--- src/rtl/pc_next_unit.sv ---
// Program-counter stage: computes PC+4, branch/jump/jr targets and owns the PC register.
// A redirect that arrives while fetch cannot advance is parked until imem/stall allow it.
module pc_next_unit #(
    parameter int unsigned  n        = 32,
    parameter logic [n-1:0] RESET_PC = '0
) (
    input  logic         clk,
    input  logic         reset,
    input  logic         stall,
    input  logic         imem_ready,
    input  logic         branch_taken,
    input  logic [n-1:0] branch_offset,
    input  logic         jump,
    input  logic [25:0]  jump_index,
    input  logic         jr,
    input  logic [n-1:0] jr_target,
    output logic         imem_req,
    output logic [n-1:0] pc,
    output logic [n-1:0] pc_plus4,
    output logic         flush,
    output logic         redir_pending,
    output logic         misaligned
);

    typedef enum logic [1:0] {
        ST_BOOT  = 2'd0,
        ST_FETCH = 2'd1,
        ST_HOLD  = 2'd2
    } state_t;

    state_t       state_q, state_d;
    logic [n-1:0] pc_q, pc_d;
    logic [n-1:0] pend_q, pend_d;
    logic         misaligned_q, misaligned_d;

    logic [n-1:0] pc_plus4_w;
    logic [n-1:0] br_tgt, j_tgt, jr_tgt, sel_tgt;
    logic         redirect, advance;

    assign pc_plus4_w = pc_q + {{(n-3){1'b0}}, 3'd4};
    assign br_tgt     = pc_plus4_w + branch_offset;
    assign j_tgt      = {pc_plus4_w[n-1:28], jump_index, 2'b00};
    assign jr_tgt     = {jr_target[n-1:2], 2'b00};
    assign redirect   = jr | jump | branch_taken;
    assign advance    = imem_ready & ~stall;

    // jr outranks jump, which outranks a taken branch
    always_comb begin
        sel_tgt = br_tgt;
        if (jr) begin
            sel_tgt = jr_tgt;
        end else if (jump) begin
            sel_tgt = j_tgt;
        end
    end

    always_ff @(posedge clk or posedge reset) begin
        if (reset) begin
            state_q      <= ST_BOOT;
            pc_q         <= RESET_PC;
            pend_q       <= '0;
            misaligned_q <= 1'b0;
        end else begin
            state_q      <= state_d;
            pc_q         <= pc_d;
            pend_q       <= pend_d;
            misaligned_q <= misaligned_d;
        end
    end

    always_comb begin
        state_d      = state_q;
        pc_d         = pc_q;
        pend_d       = pend_q;
        misaligned_d = misaligned_q;
        case (state_q)
            ST_BOOT: begin
                state_d = ST_FETCH;
            end
            ST_FETCH: begin
                if (jr && (jr_target[1:0] != 2'b00)) begin
                    misaligned_d = 1'b1;
                end
                if (advance) begin
                    pc_d = redirect ? sel_tgt : pc_plus4_w;
                end else if (redirect) begin
                    pend_d  = sel_tgt;
                    state_d = ST_HOLD;
                end
            end
            ST_HOLD: begin
                // later redirects are dropped; the parked one is applied first
                if (advance) begin
                    pc_d    = pend_q;
                    state_d = ST_FETCH;
                end
            end
            default: begin
                state_d = ST_BOOT;
            end
        endcase
    end

    always_comb begin
        imem_req      = (state_q != ST_BOOT);
        flush         = (state_q == ST_FETCH) && redirect;
        redir_pending = (state_q == ST_HOLD);
    end

    assign pc         = pc_q;
    assign pc_plus4   = pc_plus4_w;
    assign misaligned = misaligned_q;

endmodule

--- config.mk ---
export PLATFORM = ihp-sg13g2
export DESIGN_NAME = pc_next_unit
export DESIGN_NICKNAME = d
export VERILOG_FILES = /design/src/rtl/pc_next_unit.sv
export SDC_FILE = /design/constraint.sdc
export NUM_CORES = 1
export LEC_CHECK = 0
export ABC_AREA = 1
export BUFFER_PORTS_ARGS = -buffer_cell sg13g2_buf_2
export CELL_PAD_IN_SITES_DETAIL_PLACEMENT = 1
export CELL_PAD_IN_SITES_GLOBAL_PLACEMENT = 1
export CORE_MARGIN = 24
export CORE_UTILIZATION = 44
export DETAILED_ROUTE_END_ITERATION = 10
export PLACE_DENSITY = 0.93
export SYNTH_ARGS = -nofsm -noshare
export SYNTH_HDL_FRONTEND = slang
export SYNTH_SLANG_ARGS = --single-unit
--- constraint.sdc ---
create_clock -name clk -period 11 [get_ports clk]
set_clock_uncertainty 0.2 [all_clocks]
set_input_delay 1.65 -clock clk [delete_from_list [all_inputs] [get_ports clk]]
set_output_delay 1.65 -clock clk [all_outputs]
set_load 0.05 [all_outputs]
# Word level (Yosys, flattened, before mapping)
# Index checks and enable logic that the tools add are counted.
[classes] reduce_logical=10 eq_ne=6 multipliers=0 div_mod_pow=0 n_bitwise=5 mux=10 order_cmp=0 addsub=2 shifts=0
[ops] cell="$mux 32" count=5
[ops] cell="$pmux 32 s2" count=1
[ops] cell="$add 32x3->32 const B" count=1
[ops] cell="$add 32x32->32" count=1
[ops] cell="$reduce_and 3->1" count=3
[ops] cell="$mux 2" count=3
[ops] cell="$ne 2x2->1 const B" count=3
[ops] cell="$pmux 2 s3" count=1
[ops] cell="$reduce_bool 2->1" count=3
[ops] cell="$eq 2x1->1 const B" count=1
[ops] cell="$eq 2x2->1 const B" count=1
[ops] cell="$logic_and 1x1->1" count=2
[ops] cell="$logic_not 2->1" count=1
[ops] cell="$ne 2x1->1 const B" count=1
[ops] cell="$not 1->1" count=2
[ops] cell="$or 1x1->1" count=2
[ops] cell="$reduce_and 2->1" count=1
[ops] cell="$and 1x1->1" count=1
[totals] mem_count=0 mem_bits_ro=0 input_bits=97 regBits=67 out_inout_bits=68 ramBits=0 latchBits=0

# Logic depth before layout (Yosys ltp)
# Gate-level depths: netlist of the first run.
[logic_depth] depth_word=7 mapped_depth=41 ltp_nobuf=40

# Worst setup path after synthesis of the first run
# No wires, ideal clock.
[synth_timing] path_type="register to output" startpoint="reg pc_q[2] (netlist: pc[2])" endpoint="out pc_plus4[31]" arrival_ns=3.129 path_stages_with_launch=21 n_path_buf=1 slack_ns=6.021 path_cell_list="dfrbpq_1 > buf_16 > nand3_1 > nor2_2 > nand3_1 > nor2_2 > nand2_2 > nor2_2 > nand2_2 > nor2_2 > nand2_2 > nor3_2 > nand4_1 > nor3_2 > nand4_1 > nor2_2 > nand3_1 > nand2b_2 > nor3_2 > nand2_1 > xnor2_1"
[synth_between] elab_chain_cells=1
[synth_rtl] item="start: declaration" line_no="32" text="logic [n-1:0] pc_q, pc_d;"
[synth_rtl] item="start signal: assignment" line_no="65" text="pc_q <= pc_d;"
[synth_rtl] item="$add 32x3->32" line_no="40" text="assign pc_plus4_w = pc_q + {{(n-3){1'b0}}, 3'd4};"
[synth_rtl] item="end: declaration" line_no="19" text="output logic [n-1:0] pc_plus4,"
# No other way between the ends.

# Worst setup path after layout of the first run
[layout_timing] startpoint="reg pc_q[2] (netlist: pc[2])" endpoint="out pc_plus4[30]"
# The elaborated chain is that of the path after synthesis.

==> metrics.csv, run 1 <==
metric,value,unit
status,"complete, but fails checks",
violations,max-fanout violations,
grt_setup_unrepaired,false,
cp.required,9.15,ns
clk_pin_slew_worst_paths,0.03,ns
ys_seq_area_share,31.1,%
ir_worst_vdd,1.79,mV
syn_area,0.0105,mm2
synth.avg_cell_area,11.2,um2
final_common_cell,nand2_1,
cpMostUsedCell,nor2_2,
vias,6717,
fin_crit,5.78,ns
fmax,0.173,GHz
hold_viol_final,0,
die_w,203,um
grt_max_degree,17,
place_congestion,0.528,
leakagePower,584,nW
holdPathEnd,misaligned,
crit_family,simple AND/OR/NAND/NOR gates,
track_usage,9.75,%
place_ws,5.62,ns
drv_fanout,1,
drt_iter0_markers,390,
ys_seq_elements,67,
finalPower,1.69,mW
diodes,0,
final_area,0.0129,mm2
clock_path_buffers,2,
num-nets-final,1241,
whs_path_depth,2,
hp-class,reg2reg,
cts_resized,0,
fp.dieH,203,um
cts_hold_buf,0,
r2r_cells,32,
grt_pass1_wl,46800,um
initial_core_util,45.1,%
r2r_start,pc[2],
fin_tns_setup,0,ns
num-fill-cells,1889,
final.period_utilization,52.6,%
cpPeakStageDelay,0.34,ns
portBuffers,164,
syn_to_final_growth,22.2,%
antenna_found_initial,0,
worstPathMaxFanout,8,
clk_latency,0.30,ns
synth_warnings,1,
cts_buffers,17,
die_area,0.0411,mm2
h-tree-depth,4,
via_per_inst,5.82,
path_buf_inv,1,
setup_ws,5.22,ns
final_cell_mix,"nand2_1, inv_1, o21ai_1",
cts.sinks,67,
critPathKind,reg2out,
r2r-end,pc[31],
dp_hpwl,25300,um
crit_chain,nand3_1 > nor2_2 > nand3_1 > nor2_2 > nand2_2 > nor2_2 > nand2_2 > nor2_2 > nand2_2 > nor3_2 > nand4_1 > nor3_2 > nand4_1 > nor2_2 > nand3_1 > nand2b_2 > nor3_2 > xor2_1 > buf_2,
worst-r2r-setup-slack,6.41,ns
end_kind,output port,
syn-num-nets,1038,
finalSetupViolCount,0,
drt_wl_total,30700,um
drive_gt1_share,18.4,%
core-area,0.0234,mm2
num_io_pins,165,
worst_path_max_delay_cell,nand4_1,
cts_setup_buffers,0,
crit_arrival,3.93,ns
taps,0,
startpoint_type,flop,
placed_area,0.0121,mm2
cts_root_buf,buf_8,
grt_pass1_vias,6829,
postRouteAntennaNets,0,
powerDensity,131,mW/mm2
worstHoldStart,misaligned,
dr.pass1.iters,4,
drc,0,
tritoncts,done,
worst_pin_slew,0.380,ns
num_rows,40,
slew_headroom,84.8,%
ys_types,32,
synth_cells,941,
overflow,0,
slew_viol_final,0,
max-cap-violations,0,
wire_per_inst,26.6,um
[cells in the mapped netlist]
library cell / n / share of area, %
nand2_2: 15 / 1.5
xnor2_1: 22 / 3.0
nor3_2: 4 / 0.62
nand3b_1: 2 / 0.24
inv_4: 2 / 0.21
buf_1: 33 / 2.3
a22oi_1: 5 / 0.51
a21o_1: 8 / 0.96
nor3_1: 13 / 1.1
nand3_1: 40 / 3.4
nor2_2: 8 / 0.83
a21o_2: 1 / 0.14
dlygate4sd2_1: 1 / 0.14
nand2b_2: 1 / 0.14
and2_1: 7 / 0.60
nor2_1: 60 / 4.1
mux2_1: 3 / 0.52
nand4_1: 3 / 0.31
o21ai_1: 166 / 14
a21oi_1: 70 / 6.0
nand2b_1: 33 / 2.8
buf_8: 3 / 0.67
nor2b_1: 15 / 1.3
buf_16: 1 / 0.43
nand2_1: 191 / 13
a21oi_2: 1 / 0.14
xor2_1: 5 / 0.69
and3_1: 2 / 0.24
inv_1: 156 / 8.0
dfrbpq_1: 67 / 31
buf_4: 2 / 0.28
or2_1: 1 / 0.086
[cells by family after synthesis]
family / count (synthesis) / share of synthesized area (%)
flip-flops: 67 / 31.1
AO/OA/AOI/OAI: 251 / 22.0
AND/OR/NAND/NOR: 395 / 30.6
buffers and inverters: 198 / 12.0
XOR/XNOR: 27 / 3.72
multiplexers: 3 / 0.516
[tightest hold or removal path, delay by kind of cell, from the launching register on]
family | cells | cell delay (ns)
buf+inv | 1 | 0.04
flops | 1 | 0.18
compound gates | 1 | 0.04
[metal layers]
metal	share of wire (%)	wire length (um)	track usage (%)	up-vias
Metal1	-	-	-	3458
Metal3	41	12700	14.3	154
Metal4	4.3	1310	0.403	2
Metal2	54	16700	25.6	3103
Metal5	0.062	19	0	-
[flip-flops by register name, indices dropped and copies added, names as in the netlist]
register	cells
misaligned	1
pend_q	32
state_q	2
pc	32
[report_power, final]
group | switching, mW | total [mW] | internal (mW)
clock | 0.0945 | 0.316 | 0.221
sequential | 0.0492 | 0.537 | 0.488
combinational | 0.585 | 0.833 | 0.248
[per-stage QoR]
step | hold WS [ns] | cells | util [%]
finish | 0.0891 | 1155 | 55.2
global route | 0.106 | 1155 | 55.2
CTS | 0.0921 | 1155 | 55.2
detailed placement | 0.0860 | 1125 | 51.7
global placement | 0.0708 | 1125 | 51.7
floorplan | 0.0795 | 941 | -
[layout make-up]
class	count	area [um2]	share of cell area, %
multi-input cells	676	6000	46.5
flip-flops and latches	67	3280	25.5
repair buffers	224	1920	14.9
inverters	158	871	6.75
clock buffers	17	749	5.81
clock inverters	13	70.8	0.549
[worst max-delay path by stage]
stage               startpoint      endpoint  slack (ns)  cells after the start
detailed placement       pc[2]  pc_plus4[30]        5.62                     19
CTS                      pc[2]  pc_plus4[30]        5.24                     19
finish                   pc[2]  pc_plus4[30]        5.22                     19
floorplan                pc[2]  pc_plus4[31]        6.02                     20
global placement         pc[2]  pc_plus4[30]        5.81                     19
global route             pc[2]  pc_plus4[31]        4.83                     20
No activity file was read; power rests on OpenSTA's default activity.
==> inputs of run 2 (changes only) <==
ABC_AREA = 0   (was 1)
CORE_UTILIZATION = 40   (was 44)
PLACE_DENSITY = 0.84   (was 0.93)
clock period = 4.8 ns   (was 11 ns; I/O delays follow)
==> run 2 against run 1 <==
  * Register-to-register slack got worse by 5.9 ns
  * First-iteration DRC count grew 27%
  * Sequential power up 140%
  * Worst hold slack got worse by 0.0050 ns
  * Clock power up 130%
  * Synthesized cell count increased by 25%
  * The run still ends with max-fanout violations unresolved
  * Utilization is 8.9 points lower
  * Global-route usage is essentially flat
  * Combinational power grew to 2.8 times the previous value
  * Largest cell class unchanged
  * Largest power group unchanged
  * Area after synthesis grew 35%
  * Power rose to 2.6 times the previous value
==> metrics.csv, run 2 <==
metric,value,unit
status,"complete, but fails checks",
violations,max-fanout violations,
ys.flop_type,dfrbpq_1,
ys_types,35,
num_rows,49,
worst-r2r-setup-slack,0.51,ns
drive_gt1_share,14.4,%
diodes,0,
synth_cells,1177,
track_usage,9.74,%
drt_wl_total,42000,um
dp_hpwl,34900,um
r2r_start,pc[11],
fin_tns_setup,0,ns
grt_max_degree,17,
cts_hold_buf,0,
synth.avg_cell_area,12.1,um2
final.period_utilization,89.4,%
wire_per_inst,30.9,um
crit_chain,and4_1 > nand4_1 > nor4_2 > xnor2_1 > nor3_2 > nand3_1 > a21oi_2 > nor4_2 > nor4_1 > nor4_1 > nor4_2 > a22oi_1 > o21ai_1 > o21ai_1 > and2_1 > nor4_2 > xnor2_1 > o21ai_1 > mux2_1,
p_switching,1.92,mW
cts.sinks,67,
worst_path_max_delay_cell,nor4_2,
ys_seq_area_share,23.1,%
cts_setup_buffers,0,
critPathKind,reg2reg,
leakagePower,1110,nW
tritoncts,done,
final_common_cell,buf_2,
overflow,0,
num_io_pins,165,
antenna_found_initial,0,
postRouteAntennaNets,0,
drv_fanout,1,
grt_setup_unrepaired,false,
grt_pass1_wl,63400,um
cp-endpoint,pend_q[31],
cp.required,4.77,ns
cpMostUsedCell,nor4_2,
worst_pin_slew,0.471,ns
vias,8878,
fp.dieH,236,um
swShare,44.1,%
num-nets-final,1445,
ir_worst_vdd,19.3,mV
pwr-share-comb,54.3,%
hp-class,reg2reg,
via_per_inst,6.53,
powerDensity,270,mW/mm2
place_congestion,0.531,
slew_viol_final,0,
netlist_top_cells_count,"o21ai_1, nand2_1, a21oi_1",
p_int,2.43,mW
cts_root_buf,buf_8,
end_kind,flop,
die_w,236,um
die_area,0.0559,mm2
grt_pass1_vias,9096,
syn_area,0.0142,mm2
critPathLaunch,pc[11],
finalSetupViolCount,0,
holdWs,0.0842,ns
drc,0,
syn_to_final_growth,13.5,%
dr.pass1.iters,5,
r2r-end,pend_q[31],
clk_pin_slew_worst_paths,0.03,ns
max-cap-violations,0,
initial_core_util,40.7,%
h-tree-depth,4,
fmax,0.233,GHz
ys_top_cells_by_area,"dfrbpq_1, o21ai_1, nand2_1",
taps,0,
worstPathMaxFanout,8,
cts_buffers,17,
cpPeakStageDelay,0.44,ns
crit_arrival,4.27,ns
cts_resized,0,
seqPwrFrac,29.2,%
synth.most_common_cell,o21ai_1,
slew_headroom,81.2,%
final_cell_mix,"buf_2, o21ai_1, nand2_1",
clk_latency,0.29,ns
hold_viol_final,0,
ys_seq_elements,67,
portBuffers,164,
synth_warnings,1,
synth_area_leader_cell,dfrbpq_1,
whs_path_depth,2,
startpoint_type,flop,
drt_iter0_markers,497,
fin_crit,4.29,ns
core-area,0.0349,mm2
yosysTopAreaCellShare,23.1,%
clock_path_buffers,2,
r2r_cells,19,
syn-num-nets,1274,
clock_power_share,16.5,%
## run 2: changes by cell type after synthesis, moves of 21 or more
cell | before | now
nand2_1 | 191 | 152
inv_1 | 156 | 63
nor2_1 | 60 | 88
buf_1 | 33 | 83
xnor2_1 | 22 | 71
nand4_1 | 3 | 25
a221oi_1 | 0 | 22
nor3_1 | 13 | 42
or2_1 | 1 | 22
mux2_1 | 3 | 46
and2_1 | 7 | 29
a21oi_1 | 70 | 93
## run 2: area by class of cell
cell class                 count  area (um2)
fill                        2680       18700
clock buffer                  17         749
inverter                      63         343
timing repair buffer         267        2240
multi-input combinational    932        9430
sequential                    67        3280
clock inverter                13        70.8
## run 2: layer usage
metal   vias up  wire, um  global-route usage (%)
Metal5        -         9                       0
Metal4        2      1090                       0
Metal3      173     18500                    15.2
Metal2     4256     22500                    24.7
Metal1     4447         -                       -
## run 2: cells by family after synthesis
family,synth area share [%]
buffers and inverters,10.4
AO/OA/AOI/OAI,21.1
multiplexers,5.88
XOR/XNOR,9.00
AND/OR/NAND/NOR,30.5
flip-flops,23.1
## run 2: critical path, delay by kind of cell (launching register included)
family | cells | cell delay (ns)
simple gates | 11 | 2.44
compound gates | 5 | 0.71
xor+xnor | 2 | 0.42
flops | 1 | 0.28
mux | 1 | 0.12
## run 2: power by group through the flow
stage	clock, mW	combinational, mW	sequential [mW]
global placement	0	2.29	1.26
CTS	0.722	2.37	1.27
detailed placement	0	2.35	1.27
finish	0.717	2.36	1.27
global route	0.748	2.57	1.29
floorplan	0	1.64	1.38
## run 2: how the worst min path moves through the flow
| stage | start | end | slack, ns |
|---|---|---|---|
| after floorplan | pend_q[27] | pend_q[27] | 0.06 |
| after global placement | pend_q[29] | pend_q[29] | 0.07 |
| after CTS | pend_q[6] | pend_q[6] | 0.09 |
| final | pend_q[6] | pend_q[6] | 0.08 |
| after detailed placement | pend_q[29] | pend_q[29] | 0.08 |
| after global routing | pend_q[29] | pend_q[29] | 0.11 |
## run 2: per-stage QoR
stage | total power [mW] | utilization, % | instances | area (um2) | setup WS [ns]
2_1_floorplan | 3.02 | - | 1177 | 14200 | 1.03
3_3_place_gp | 3.55 | 43.9 | 1329 | 15300 | 0.527
3_5_place_dp | 3.62 | 43.9 | 1329 | 15300 | 0.344
4_1_cts | 4.36 | 46.2 | 1359 | 16100 | 0.507
5_1_grt | 4.61 | 46.2 | 1359 | 16100 | 0.102
6_report | 4.35 | 46.2 | 1359 | 16100 | 0.507
==> inputs of run 3 (changes only) <==
RECOVER_POWER = 25   (was default)
==> run 3 against run 2 <==
  * The flow still finishes with violations (max-fanout violations)
  * Largest power group unchanged
  * Final cell count unchanged
  * Fmax down 0.63%
  * Worst hold slack about the same
  * Cell area about the same
  * Largest cell class unchanged
  * Register-to-register slack worse by 0.03 ns
  * Critical endpoint unchanged
==> metrics.csv, run 3 (synthesis results as in run 2) <==
metric,value,unit
powerDensity,270,mW/mm2
die_w,236,um
cts_buffers,17,
r2r-end,pend_q[31],
startpoint_type,flop,
vias,8870,
slew_headroom,81.1,%
place_congestion,0.531,
slew_viol_final,0,
core-area,0.0349,mm2
end_kind,flop,
drt_iter0_markers,544,
num-nets-final,1445,
swShare,44.1,%
clock_power_share,16.5,%
ir_worst_vdd,19.3,mV
critPathKind,reg2reg,
whs_path_depth,2,
dp_hpwl,34900,um
overflow,0,
grt_max_degree,17,
wl_metal2,22600,um
holdWs,0.0842,ns
finalSetupViolCount,0,
num_io_pins,165,
tritoncts,done,
die_area,0.0559,mm2
track_usage,9.74,%
cts_setup_buffers,0,
diodes,0,
p_switching,1.92,mW
clk_latency,0.29,ns
grt_pass1_wl,63400,um
worst_pin_slew,0.473,ns
via_per_inst,6.53,
fin_crit,4.32,ns
r2r_start,pc[11],
cts.sinks,67,
leakagePower,1110,nW
fp.dieH,236,um
status,"complete, but fails checks",
grt_setup_unrepaired,false,
postRouteAntennaNets,0,
drt_wl_total,42000,um
dr_wl_metal3,18400,um
hp-class,reg2reg,
holdPathEnd,pend_q[6],
cp.required,4.77,ns
cts_resized,0,
seqPwrFrac,29.2,%
clk_pin_slew_worst_paths,0.03,ns
initial_core_util,40.7,%
fin_tns_setup,0,ns
antenna_found_initial,0,
r2r_cells,19,
metal4_length,978,um
cts_root_buf,buf_8,
grt_pass1_vias,9096,
worstHoldStart,pend_q[6],
pwr-share-comb,54.3,%
p_int,2.43,mW
dr.pass1.iters,5,
crit_arrival,4.29,ns
max-cap-violations,0,
taps,0,
critPathLaunch,pc[11],
final.period_utilization,90.0,%
syn_to_final_growth,13.4,%
cts_hold_buf,0,
final_cell_mix,"o21ai_1, buf_2, nand2_1",
violations,max-fanout violations,
drv_fanout,1,
portBuffers,164,
h-tree-depth,4,
drive_gt1_share,13.8,%
worstPathMaxFanout,8,
wire_per_inst,30.9,um
worst-r2r-setup-slack,0.48,ns
hold_viol_final,0,
num_rows,49,
clock_path_buffers,2,
drc,0,
fmax,0.231,GHz
run 3: cell types whose count changed in the layout (fill, tap and decap cells not counted):
cell   change
buf_2      -8
buf_1      +8
run 3: cell type report:
cell class	count	area, um2
fillers	2681	18800
clock buffers	17	749
repair buffers	267	2220
multi-input cells	932	9430
flip-flops and latches	67	3280
inverters	63	343
clock inverters	13	70.8
run 3: worst max path at each step:
stage | end | cells after the start
after global routing | pend_q[31] | 19
after detailed placement | pend_q[31] | 21
after global placement | pend_q[31] | 21
final | pend_q[31] | 19
after CTS | pend_q[31] | 19
after floorplan | pend_q[31] | 20
run 3: worst max-delay path: stages, from the launching register on:
cell and delay [ns]:
dfrbpq_1 0.27, and4_1 0.27, nand4_1 0.44, nor4_2 0.44
xnor2_1 0.29, nor3_2 0.15, nand3_1 0.13, a21oi_2 0.12
nor4_2 0.09, nor4_1 0.31, nor4_1 0.14, nor4_2 0.20
a22oi_1 0.17, o21ai_1 0.21, o21ai_1 0.16, and2_1 0.11
nor4_2 0.19, xnor2_1 0.13, o21ai_1 0.07, mux2_1 0.12
run 3: per-stage QoR:
| step | util, % | setup slack, ns | cell area [um2] | cells | power (mW) |
|---|---|---|---|---|---|
| 6_report | 46.2 | 0.479 | 16100 | 1359 | 4.35 |
| 5_1_grt | 46.2 | 0.102 | 16100 | 1359 | 4.61 |
| 4_1_cts | 46.2 | 0.507 | 16100 | 1359 | 4.36 |
| 3_5_place_dp | 43.9 | 0.344 | 15300 | 1329 | 3.62 |
| 3_3_place_gp | 43.9 | 0.527 | 15300 | 1329 | 3.55 |
| 2_1_floorplan | - | 1.03 | 14200 | 1177 | 3.02 |
run 3: power by group through the flow:
stage / Sequential (mW) / Clock, mW / Combinational, mW
after floorplan: 1.38 / 0 / 1.64
after global placement: 1.26 / 0 / 2.29
after detailed placement: 1.27 / 0 / 2.35
after CTS: 1.27 / 0.722 / 2.37
after global routing: 1.29 / 0.748 / 2.57
final: 1.27 / 0.717 / 2.36
run 3: routing by layer:
metal | GRT usage [%] | up-vias | part of all wire, %
Metal5 | 0 | - | 0.021
Metal4 | 0 | 2 | 2.3
Metal3 | 15.2 | 149 | 44
Metal1 | - | 4447 | -
Metal2 | 24.7 | 4272 | 54
